$ cat src/rtl/alu_op_sequencer.sv
// Issue-side sequencer for the 8-bit carry-less ALU: one operation in flight.
// 16-bit adds run as a low pass, a high pass and, if the low byte carried, a +1 fixup pass.
module alu_op_sequencer #(
    parameter int SETTLE  = 2,
    parameter int COUNT_W = 8
) (
    input  logic               clk,
    input  logic               rst_n,
    input  logic               req_valid,
    output logic               req_ready,
    input  logic [15:0]        req_x,
    input  logic [15:0]        req_y,
    input  logic [3:0]         req_sel,
    input  logic               req_wide,
    output logic [7:0]         alu_x,
    output logic [7:0]         alu_y,
    output logic [3:0]         alu_sel,
    input  logic [7:0]         alu_sum,
    input  logic               alu_carry,
    output logic               rsp_valid,
    input  logic               rsp_ready,
    output logic [15:0]        rsp_result,
    output logic               rsp_carry,
    output logic               busy,
    output logic [COUNT_W-1:0] op_count
);

    localparam int CNT_W = (SETTLE > 1) ? $clog2(SETTLE) : 1;
    localparam logic [CNT_W-1:0] CNT_LAST = CNT_W'(SETTLE - 1);

    typedef enum logic [2:0] {
        S_IDLE,
        S_LOW,
        S_HIGH,
        S_FIX,
        S_RESP
    } state_t;

    state_t              state_reg,      state_next;
    logic [CNT_W-1:0]    cnt_reg,        cnt_next;
    logic [7:0]          x_hi_reg,       x_hi_next;
    logic [7:0]          y_hi_reg,       y_hi_next;
    logic                wide_reg,       wide_next;
    logic [7:0]          lo_reg,         lo_next;
    logic                c_lo_reg,       c_lo_next;
    logic                c_hi_reg,       c_hi_next;
    logic [7:0]          alu_x_reg,      alu_x_next;
    logic [7:0]          alu_y_reg,      alu_y_next;
    logic [3:0]          alu_sel_reg,    alu_sel_next;
    logic [15:0]         rsp_result_reg, rsp_result_next;
    logic                rsp_carry_reg,  rsp_carry_next;
    logic [COUNT_W-1:0]  op_count_reg,   op_count_next;

    logic pass_done;
    assign pass_done = (cnt_reg == CNT_LAST);

    always_ff @(posedge clk or negedge rst_n) begin
        if (!rst_n) begin
            state_reg      <= S_IDLE;
            cnt_reg        <= '0;
            x_hi_reg       <= '0;
            y_hi_reg       <= '0;
            wide_reg       <= 1'b0;
            lo_reg         <= '0;
            c_lo_reg       <= 1'b0;
            c_hi_reg       <= 1'b0;
            alu_x_reg      <= '0;
            alu_y_reg      <= '0;
            alu_sel_reg    <= '0;
            rsp_result_reg <= '0;
            rsp_carry_reg  <= 1'b0;
            op_count_reg   <= '0;
        end else begin
            state_reg      <= state_next;
            cnt_reg        <= cnt_next;
            x_hi_reg       <= x_hi_next;
            y_hi_reg       <= y_hi_next;
            wide_reg       <= wide_next;
            lo_reg         <= lo_next;
            c_lo_reg       <= c_lo_next;
            c_hi_reg       <= c_hi_next;
            alu_x_reg      <= alu_x_next;
            alu_y_reg      <= alu_y_next;
            alu_sel_reg    <= alu_sel_next;
            rsp_result_reg <= rsp_result_next;
            rsp_carry_reg  <= rsp_carry_next;
            op_count_reg   <= op_count_next;
        end
    end

    always_comb begin
        state_next      = state_reg;
        cnt_next        = cnt_reg;
        x_hi_next       = x_hi_reg;
        y_hi_next       = y_hi_reg;
        wide_next       = wide_reg;
        lo_next         = lo_reg;
        c_lo_next       = c_lo_reg;
        c_hi_next       = c_hi_reg;
        alu_x_next      = alu_x_reg;
        alu_y_next      = alu_y_reg;
        alu_sel_next    = alu_sel_reg;
        rsp_result_next = rsp_result_reg;
        rsp_carry_next  = rsp_carry_reg;
        op_count_next   = op_count_reg;

        case (state_reg)
            S_IDLE: begin
                if (req_valid) begin
                    x_hi_next    = req_x[15:8];
                    y_hi_next    = req_y[15:8];
                    // Only a plain add can be chained; other functions stay 8-bit.
                    wide_next    = req_wide && (req_sel == 4'h0);
                    alu_x_next   = req_x[7:0];
                    alu_y_next   = req_y[7:0];
                    alu_sel_next = req_sel;
                    cnt_next     = '0;
                    state_next   = S_LOW;
                end
            end
            S_LOW: begin
                if (pass_done) begin
                    cnt_next = '0;
                    if (wide_reg) begin
                        lo_next      = alu_sum;
                        c_lo_next    = alu_carry;
                        alu_x_next   = x_hi_reg;
                        alu_y_next   = y_hi_reg;
                        alu_sel_next = 4'h0;
                        state_next   = S_HIGH;
                    end else begin
                        rsp_result_next = {8'h00, alu_sum};
                        rsp_carry_next  = alu_carry;
                        state_next      = S_RESP;
                    end
                end else begin
                    cnt_next = cnt_reg + CNT_W'(1);
                end
            end
            S_HIGH: begin
                if (pass_done) begin
                    cnt_next = '0;
                    if (!c_lo_reg) begin
                        rsp_result_next = {alu_sum, lo_reg};
                        rsp_carry_next  = alu_carry;
                        state_next      = S_RESP;
                    end else begin
                        // No carry-in on the ALU, so add the low carry as a separate +1 pass.
                        c_hi_next    = alu_carry;
                        alu_x_next   = alu_sum;
                        alu_y_next   = 8'h01;
                        alu_sel_next = 4'h0;
                        state_next   = S_FIX;
                    end
                end else begin
                    cnt_next = cnt_reg + CNT_W'(1);
                end
            end
            S_FIX: begin
                if (pass_done) begin
                    cnt_next        = '0;
                    rsp_result_next = {alu_sum, lo_reg};
                    rsp_carry_next  = c_hi_reg | alu_carry;
                    state_next      = S_RESP;
                end else begin
                    cnt_next = cnt_reg + CNT_W'(1);
                end
            end
            S_RESP: begin
                if (rsp_ready) begin
                    op_count_next = op_count_reg + COUNT_W'(1);
                    state_next    = S_IDLE;
                end
            end
            default: state_next = S_IDLE;
        endcase
    end

    assign req_ready  = (state_reg == S_IDLE);
    assign busy       = (state_reg != S_IDLE);
    assign rsp_valid  = (state_reg == S_RESP);
    assign alu_x      = alu_x_reg;
    assign alu_y      = alu_y_reg;
    assign alu_sel    = alu_sel_reg;
    assign rsp_result = rsp_result_reg;
    assign rsp_carry  = rsp_carry_reg;
    assign op_count   = op_count_reg;

endmodule
$ cat config.mk
export PLATFORM = ihp-sg13g2
export DESIGN_NAME = alu_op_sequencer
export DESIGN_NICKNAME = d
export VERILOG_FILES = /design/src/rtl/alu_op_sequencer.sv
export SDC_FILE = /design/constraint.sdc
export NUM_CORES = 1
export LEC_CHECK = 0
export BUFFER_PORTS_ARGS = -buffer_cell sg13g2_buf_1
export CORE_AREA = 18 18 135 138
export CTS_BUF_LIST = sg13g2_buf_8
export DETAILED_ROUTE_END_ITERATION = 10
export DIE_AREA = 0 0 153 156
export PLACE_DENSITY = 0.77
export SETUP_SLACK_MARGIN = 0.1
export SLEW_MARGIN = 10
export SYNTH_ARGS = -nofsm -noshare
export SYNTH_HDL_FRONTEND = slang
export SYNTH_SLANG_ARGS = --single-unit
export TNS_END_PERCENT = 1
$ cat constraint.sdc
create_clock -name clk -period 1.65 [get_ports clk]
set_input_delay 0.0825 -clock clk [delete_from_list [all_inputs] [get_ports clk]]
set_output_delay 0.0825 -clock clk [all_outputs]
set_load 0.1 [all_outputs]
==> results.cfg, run 1 <==
[outcome]
status = complete, but fails checks
violations = fanout limit

[power]
p_leak_nw = 408
peakVddDrop_uv = 14200
p_per_area_mw_per_mm2 = 1040

[layout]
final_layout_size_suffix_gt1_share_pct = 6.01
fin_cells = 449
utilization_pct = 57.7
n_fill_cell = 719
seqCellArea_mm2 = 0.00372
synthToLayoutAreaGrowth_pct = 18.7
multi_input_area_mm2 = 0.00268
final_nets = 497
largest_reg_flops = 16
diodes = 0
layout_common_cells = buf_1 (134), dfrbpq_1 (76), mux2_1 (71)
layout_commonest_cell = buf_1

[floorplanning]
dieArea_mm2 = 0.0239
n_tap_cell = 0
num_io_pins = 98
start_util_pct = 48.6
fp-row-count = 31
die_w_um = 153
fp.dieH_um = 156
core-area_mm2 = 0.0137

[synth]
syn_avg_cell_area_um2 = 21.6
yosysWarnings = 1
syn-instance-count = 308
syn_nets = 358
synth_ff_type = dfrbpq_1
synth.distinct_cells = 30
seq_area_frac_synth_pct = 56.0
ys_ff_latch = 76
syn_area_mm2 = 0.00665

[grt]
grt_max_degree = 17
grt_overflow = 0
antenna_found_initial = 0
grt_pass1_wl_um = 19700
first_global_vias = 2926
grt_usage_pct = 7.47

[sta]
layout_min_cycle_time_ps = 1450
finalSetupTns_ps = 0
drv_fanout = 1
slew-limit-headroom_pct = 82.5
clock_skew_ps = 4.67
drv_slew = 0
period_share_pct = 88.0
fmax_mhz = 689
hold_viol_final = 0
worst_pin_slew_ps = 439
setup_violations = 0
rsz0062_at_grt = no

[cts]
hold_buffers = 0
cts_setup_buffers = 0
post_cts.resized_instances = 0
numCtsBuffers = 17
cts_root_buf = buf_8
h-tree-depth = 4
clk_pin_slew_ps = 30
tritoncts = done
clock_latency_ps = 230
cts_sinks = 76
cts.path.max_buffers = 2

[worst_setup_path]
cp_slowest_cell = dfrbpq_1
critPathMaxFanout = 7
cpMostUsedCell = buf_1
critPathLaunchType = flop
worst_ep_required_time_ps = 1760
cp-end-kind = flop
cp_cell_sequence = buf_1 > inv_1 > nor3_1 > a21oi_1 > buf_1 > mux2_1
slowest_delay_ps = 240
critical_path_class = flop to flop
cp_data_arrival_time_ps = 1560

[route]
wirelength_um = 12500
post-route-drc-count = 0
drt-initial-drc-count = 122
postRouteAntennaNets = 0
avgRoutedWirePerCell_um = 27.9
via_per_inst = 5.98
firstDrtPassIters = 4
via_count = 2686

[placed_design]
gp_routability_congestion = 0.538
placed_cells = 428
numPortBuffers = 97
dp_hpwl_um = 10100

[min_path]
min-delay-path-class = primary input to flop

[flow_run]
drv_cap = 0
-- per-stage QoR --
step | hold slack (ps) | setup slack [ps] | total power [W] | cell area, um^2
floorplan | 180 | 175 | 0.00638 | 6650
global placement | 250 | 336 | 0.00696 | 7470
detailed placement | 259 | 240 | 0.00702 | 7470
CTS | 15.4 | 231 | 0.00824 | 7890
global route | 15.1 | 124 | 0.00856 | 7890
finish | 30.2 | 199 | 0.00820 | 7890
-- cells by family (layout without fill, tap and decap cells) --
kind of cell / after synthesis / count (layout) / synth area share, %
DFF: 76 / 76 / 56.0
AOI/OAI and AO/OA: 52 / 52 / 8.37
muxes: 71 / 71 / 19.4
buffers and inverters: 24 / 165 / 3.77
and+or+nand+nor: 76 / 76 / 10.5
xor gates and xnor gates: 9 / 9 / 1.97
-- area by class of cell --
class	count	share of cell area [%]
clock buffer	17	5.08
clock inverter	4	0.276
inverter	7	0.506
multi-input combinational	208	33.9
sequential	76	47.2
timing repair buffer	137	13.0
-- power by group --
part / internal, W / switching (W)
Sequential: 0.00345 / 0.000267
Clock: 0.000755 / 0.000469
Combinational: 0.000999 / 0.00226
-- synthesized netlist by cell type, types with 3 or more instances --
master,number,area share (%)
a21oi_1,7,0.96
a221oi_1,9,2.0
a22oi_1,16,2.6
and2_1,18,2.5
buf_1,4,0.44
buf_2,7,0.96
buf_4,5,1.1
dfrbpq_1,76,56
inv_1,6,0.49
mux2_1,71,19
nand2_1,8,0.87
nand2b_1,10,1.4
nand3_1,5,0.68
nor2_1,8,0.87
nor2b_1,13,1.8
nor3_1,4,0.55
o21ai_1,18,2.5
xnor2_1,6,1.3
xor2_1,3,0.66
-- layer usage --
layer | share of wire [%] | up-vias | GRT usage (%) | routed length, um
Metal5 | 0 | - | 0 | 0
Metal4 | 1.8 | 0 | 0 | 221
Metal3 | 44 | 43 | 11.5 | 5570
Metal2 | 54 | 1199 | 19.5 | 6750
Metal1 | - | 1444 | - | -
-- critical path: cells and delay by family (launching register included) --
kind	cells	cell delay (ps)
mux	1	160
flops	1	240
compound gates	1	200
simple gates	1	210
buf+inv	3	530
-- path summary, 6_finish.rpt --
path / from / endpoint / depth (start not counted) / slack [ps]
setup / recovery: state_reg[1]$_DFFE_PN0P_ / alu_x[2]$_DFFE_PN0P_ / 6 / 200
hold / removal: req_wide / wide_reg$_DFFE_PN0P_ / 3 / 30
setup reg to reg: state_reg[1]$_DFFE_PN0P_ / alu_x[2]$_DFFE_PN0P_ / 6 / 200
hold reg to reg: op_count[7]$_DFFE_PN0P_ / op_count[7]$_DFFE_PN0P_ / 1 / 280
max in group asynchronous: rst_n / op_count[1]$_DFFE_PN0P_ / 3 / 1040
min in group asynchronous: rst_n / alu_x[0]$_DFFE_PN0P_ / 1 / 100
Note: power is estimated with default switching activity, not from simulation.
==> inputs of run 2 (changes only) <==
--- a/config.mk
+++ b/config.mk
@@ -6,11 +6,13 @@
 export NUM_CORES = 1
 export LEC_CHECK = 0
 export BUFFER_PORTS_ARGS = -buffer_cell sg13g2_buf_1
-export CORE_AREA = 18 18 135 138
+export CELL_PAD_IN_SITES_DETAIL_PLACEMENT = 1
+export CELL_PAD_IN_SITES_GLOBAL_PLACEMENT = 1
+export CORE_AREA = 18 18 137 140
 export CTS_BUF_LIST = sg13g2_buf_8
 export DETAILED_ROUTE_END_ITERATION = 10
-export DIE_AREA = 0 0 153 156
-export PLACE_DENSITY = 0.77
+export DIE_AREA = 0 0 155 158
+export PLACE_DENSITY = 0.89
 export SETUP_SLACK_MARGIN = 0.1
 export SLEW_MARGIN = 10
 export SYNTH_ARGS = -nofsm -noshare
==> run 2 against run 1 <==
The run still ends with fanout limit unresolved. Fmax is 5.4% higher. Sequential cell count did not move. Core utilization fell by 3.0 points. Final area is 0.44% lower. Routed wire length up 12%. Combinational power barely moved. Total power up 0.37%. Global-route usage grew 0.78 points. Largest power group unchanged. Cell count shrank 0.89%. Largest cell class unchanged. First-iteration DRC count up 69%. Count of clock-buffer cells in the layout stayed put. Via count grew 1.5%.
==> results.cfg, run 2 (synthesized netlist as in run 1, its figures left out) <==
[sta]
layout_min_cycle_time_ps = 1380
drv_fanout = 1
period_share_pct = 83.4
rsz0062_at_grt = no
worst_pin_slew_ps = 444
slew-limit-headroom_pct = 82.3
fmax_mhz = 727
clock_skew_ps = 2.56
drv_slew = 0
hold_viol_final = 0
fin_ws_ps = 274
setup_violations = 0
finalSetupTns_ps = 0
whs_ps = 34.8

[worst_setup_path]
cp_top_family = buffers and inverters
cpMostUsedCell = buf_1
r2r-end = rsp_result[0]$_DFFE_PN0P_
critical_path_class = flop to flop
cp_data_arrival_time_ps = 1480
worst_ep_required_time_ps = 1750
critPathLaunch = state_reg[0]$_DFFE_PN0P_
critPathLaunchType = flop
r2r_cells = 6
rr_startpoint = state_reg[0]$_DFFE_PN0P_
critical_path_buf_inv_count = 2
cp-end-kind = flop
cp_slowest_cell = buf_1
slowest_delay_ps = 270
critPathMaxFanout = 8
r2r_slack_ps = 270
cp_cell_sequence = buf_1 > nand2b_1 > a22oi_1 > nor2_1 > buf_1 > mux2_1

[layout]
finish.instance_area_mm2 = 0.00786
layout_commonest_cell = buf_1
synthToLayoutAreaGrowth_pct = 18.2
layout_common_cells = buf_1 (128), dfrbpq_1 (76), mux2_1 (71)
final_layout_size_suffix_gt1_share_pct = 6.74
utilization_pct = 54.8
final_nets = 493
largest_reg_flops = 16
diodes = 0

[grt]
grt_max_degree = 17
first_global_vias = 2948
grt_pass1_wl_um = 21800
grt_overflow = 0
antenna_found_initial = 0
grt_usage_pct = 8.25

[floorplanning]
num_io_pins = 98
fp-row-count = 32
dieArea_mm2 = 0.0245
die_w_um = 155
core-area_mm2 = 0.0143
start_util_pct = 46.4
n_tap_cell = 0
fp.dieH_um = 158

[cts]
clock_latency_ps = 230
cts.path.max_buffers = 2
numCtsBuffers = 17
cts_setup_buffers = 0
h-tree-depth = 4
tritoncts = done
clk_pin_slew_ps = 30
hold_buffers = 0
cts_root_buf = buf_8
cts_sinks = 76

[placed_design]
numPortBuffers = 97
placed_area_mm2 = 0.00743
place_ws_ps = 225
dp_hpwl_um = 11200
gp_routability_congestion = 0.532

[route]
postRouteAntennaNets = 0
via_per_inst = 6.13
drt-initial-drc-count = 206
post-route-drc-count = 0
wl_metal2_um = 8360
via_count = 2726
firstDrtPassIters = 4
wl_metal4_um = 349
wl_metal3_um = 5320
wirelength_um = 14000
avgRoutedWirePerCell_um = 31.5

[min_path]
hold_depth = 3
min_from = req_wide
min-delay-path-class = primary input to flop
holdPathEnd = wide_reg$_DFFE_PN0P_

[outcome]
violations = fanout limit
status = complete, but fails checks

[power]
p_per_area_mw_per_mm2 = 1050
peakVddDrop_uv = 16300
p_leak_nw = 409

[flow_run]
drv_cap = 0
run 2: stage by stage:
| stage | total power, W | cells |
|---|---|---|
| floorplan | 0.00638 | 308 |
| global placement | 0.00690 | 424 |
| detailed placement | 0.00702 | 424 |
| CTS | 0.00828 | 445 |
| global route | 0.00858 | 445 |
| finish | 0.00823 | 445 |
run 2: repair_timing:
item,in CTS,in global routing
gates resized for setup,0,1
setup endpoints to repair,0,17
endpoints found under the hold margin,0,0
run 2: power by group:
part	switching, W	internal, W
Clock	0.000475	0.000755
Combinational	0.00231	0.000963
Sequential	0.000277	0.00345
Total	0.00306	0.00517
run 2: worst max-delay path by stage:
stage	end	slack, ps	cells after the start
CTS	alu_sel[2]$_DFFE_PN0P_	220	6
floorplan	busy	170	3
detailed placement	alu_sel[0]$_DFFE_PN0P_	230	6
finish	rsp_result[0]$_DFFE_PN0P_	270	6
global placement	alu_x[0]$_DFFE_PN0P_	330	6
global route	rsp_result[0]$_DFFE_PN0P_	140	6
run 2: area by class of cell:
type                    instances  area [um^2]
multi-input cells             208         2680
flip-flops and latches         76         3720
clock inverters                 4         21.8
fillers                       927         6480
inverters                       7         39.9
clock buffers                  17          401
repair buffers                133          989
run 2: worst reg2reg max path, delay by kind of cell, from the launching register on:
| family | cells | stage delay, ps |
|---|---|---|
| buf+inv | 2 | 430 |
| simple gates | 2 | 310 |
| mux | 1 | 220 |
| flops | 1 | 210 |
| compound gates | 1 | 90 |
run 2: per-layer routing:
layer   global-route usage [%]  share of wire [%]
Metal4                       0                2.5
Metal3                    11.0                 38
Metal2                    23.7                 60
Metal5                       0                  0
==> inputs of run 3 (changes only) <==
--- a/config.mk
+++ b/config.mk
@@ -8,11 +8,11 @@
 export BUFFER_PORTS_ARGS = -buffer_cell sg13g2_buf_1
 export CELL_PAD_IN_SITES_DETAIL_PLACEMENT = 1
 export CELL_PAD_IN_SITES_GLOBAL_PLACEMENT = 1
-export CORE_AREA = 18 18 137 140
+export CORE_AREA = 18 18 147 150
 export CTS_BUF_LIST = sg13g2_buf_8
 export DETAILED_ROUTE_END_ITERATION = 10
-export DIE_AREA = 0 0 155 158
-export PLACE_DENSITY = 0.89
+export DIE_AREA = 0 0 165 168
+export PLACE_DENSITY = 0.81
 export SETUP_SLACK_MARGIN = 0.1
 export SLEW_MARGIN = 10
 export SYNTH_ARGS = -nofsm -noshare
==> constraint.sdc (replaced) <==
create_clock -name clk -period 1.2 [get_ports clk]
set_input_delay 0.06 -clock clk [delete_from_list [all_inputs] [get_ports clk]]
set_output_delay 0.06 -clock clk [all_outputs]
set_load 0.1 [all_outputs]
==> run 3 against run 2 <==
The flow still finishes with violations (fanout limit). Critical endpoint is now rsp_result[8]$_DFFE_PN0P_. First-iteration DRC count is 16% lower. Clock skew is 1.7 ps higher. Fmax increased by 29%. Via count is 1.7% higher. Largest cell class unchanged. Sequential share of layout area shrank 1.8 points. Worst setup slack lost 140 ps. Sequential power grew 37%. Count of clock-buffer cells in the layout is the same. Final area is 4.2% higher. Total power up 41%. Routed wire length down 1.0%.
==> results.cfg, run 3 (synthesized netlist as in run 1, its figures left out) <==
[outcome]
status = complete, but fails checks
violations = fanout limit

[route]
via_count = 2771
post-route-drc-count = 0
firstDrtPassIters = 4
avgRoutedWirePerCell_um = 29.6
postRouteAntennaNets = 0
wirelength_um = 13900
via_per_inst = 5.91
drt-initial-drc-count = 174

[floorplanning]
die_w_um = 165
n_tap_cell = 0
fp.dieH_um = 168
start_util_pct = 40.2
fp-row-count = 34
core-area_mm2 = 0.0165
num_io_pins = 98
dieArea_mm2 = 0.0277

[power]
total_power_w = 0.0116
p_per_area_mw_per_mm2 = 1410
p_switching_w = 0.00425
p_seq_share_pct = 44.1
power.internal_w = 0.00733
pwr-share-comb_pct = 40.5
peakVddDrop_uv = 14400
sw_frac_of_total_pct = 36.7
clockPowerShare_pct = 15.3
p_leak_nw = 530

[grt]
grt_usage_pct = 7.09
grt_max_degree = 17
grt_overflow = 0
antenna_found_initial = 0
first_global_vias = 3082
grt_pass1_wl_um = 21700

[sta]
hold_viol_final = 0
worst_pin_slew_ps = 452
drv_slew = 0
layout_min_cycle_time_ps = 1060
clock_skew_ps = 4.28
finalSetupTns_ps = 0
period_share_pct = 88.6
fmax_mhz = 941
slew-limit-headroom_pct = 82.0
rsz0062_at_grt = yes
setup_violations = 0
drv_fanout = 1

[cts]
cts_setup_buffers = 0
clk_pin_slew_ps = 30
clock_latency_ps = 230
numCtsBuffers = 17
cts.path.max_buffers = 2
cts_sinks = 76
h-tree-depth = 4
cts_root_buf = buf_8
tritoncts = done

[min_path]
hold_depth = 2
min-delay-path-class = primary input to flop

[layout]
synthToLayoutAreaGrowth_pct = 23.2
n_fill_cell = 1083
diodes = 0
final_layout_size_suffix_gt1_share_pct = 12.6
utilization_pct = 49.5
layout_common_cells = buf_1 (117), dfrbpq_1 (73), mux2_1 (71)
final_nets = 506
largest_reg_flops = 16
layout_commonest_cell = buf_1

[placed_design]
numPortBuffers = 97
gp_routability_congestion = 0.538
dp_hpwl_um = 11100

[worst_setup_path]
critPathLaunchType = flop
critical_path_class = flop to flop
r2r_cells = 6
cp-end-kind = flop
worst_ep_required_time_ps = 1310
cp_data_arrival_time_ps = 1170
critPathMaxFanout = 8

[flow_run]
drv_cap = 0
==> run 3: metrics by stage <==
stage	instances	worst slack, ps	hold WS, ps	cell area (um^2)
2_1_floorplan	308	-191	157	6700
3_3_place_gp	434	91.0	240	7600
3_5_place_dp	435	-10.8	243	7610
4_1_cts	468	57.6	8.94	8130
5_1_grt	469	69.2	0.284	8190
6_report	469	137	22.0	8190
==> run 3: cell type report <==
class | instances | area [um^2] | area share, %
Sequential cell | 76 | 3730 | 45.5
Multi-Input combinational cell | 208 | 2710 | 33.0
Timing Repair Buffer | 146 | 1230 | 15.0
Clock buffer | 17 | 401 | 4.90
Clock inverter | 15 | 81.6 | 0.997
Inverter | 7 | 41.7 | 0.510
==> run 3: metal layers <==
metal / wire [um] / vias to the layer above / GRT usage, %
Metal3: 5910 / 40 / 10.8
Metal2: 7810 / 1255 / 18.3
Metal1: - / 1476 / -
Metal4: 168 / 0 / 0
Metal5: 0 / - / 0
==> run 3: critical path, stage by stage (launching register included) <==
cell and delay [ps]:
dfrbpq_2 230, nand2b_1 120, a22oi_1 80, nor2_1 100, buf_8 110, buf_4 120, mux2_1 170
==> run 3: power by group through the flow <==
stage,logic (W),clock network [W],registers (W)
after floorplan,0.00192,0,0.00690
after global placement,0.00458,0,0.00512
after detailed placement,0.00465,0,0.00515
after CTS,0.00469,0.00181,0.00513
after global routing,0.00496,0.00192,0.00522
final,0.00469,0.00178,0.00511
==> run 3: path summary, 6_finish.rpt <==
check,startpoint,to,slack [ps]
max in group asynchronous,rst_n,lo_reg[2]$_DFFE_PN0P_,410
min,req_x[11],x_hi_reg[3]$_DFFE_PN0P_,20
max reg2reg,state_reg[0]$_DFFE_PN0P_,rsp_result[8]$_DFFE_PN0P_,140
min in group asynchronous,rst_n,alu_sel[3]$_DFFE_PN0P_,230
min reg2reg,op_count[7]$_DFFE_PN0P_,op_count[7]$_DFFE_PN0P_,280
max,state_reg[0]$_DFFE_PN0P_,rsp_result[8]$_DFFE_PN0P_,140
==> run 3: timing repair <==
action,in CTS,in global routing
hold buffers,1,1
hold endpoints to repair,1,1
cloned,0,0
setup endpoints to repair,30,44
gates resized for setup,6,10
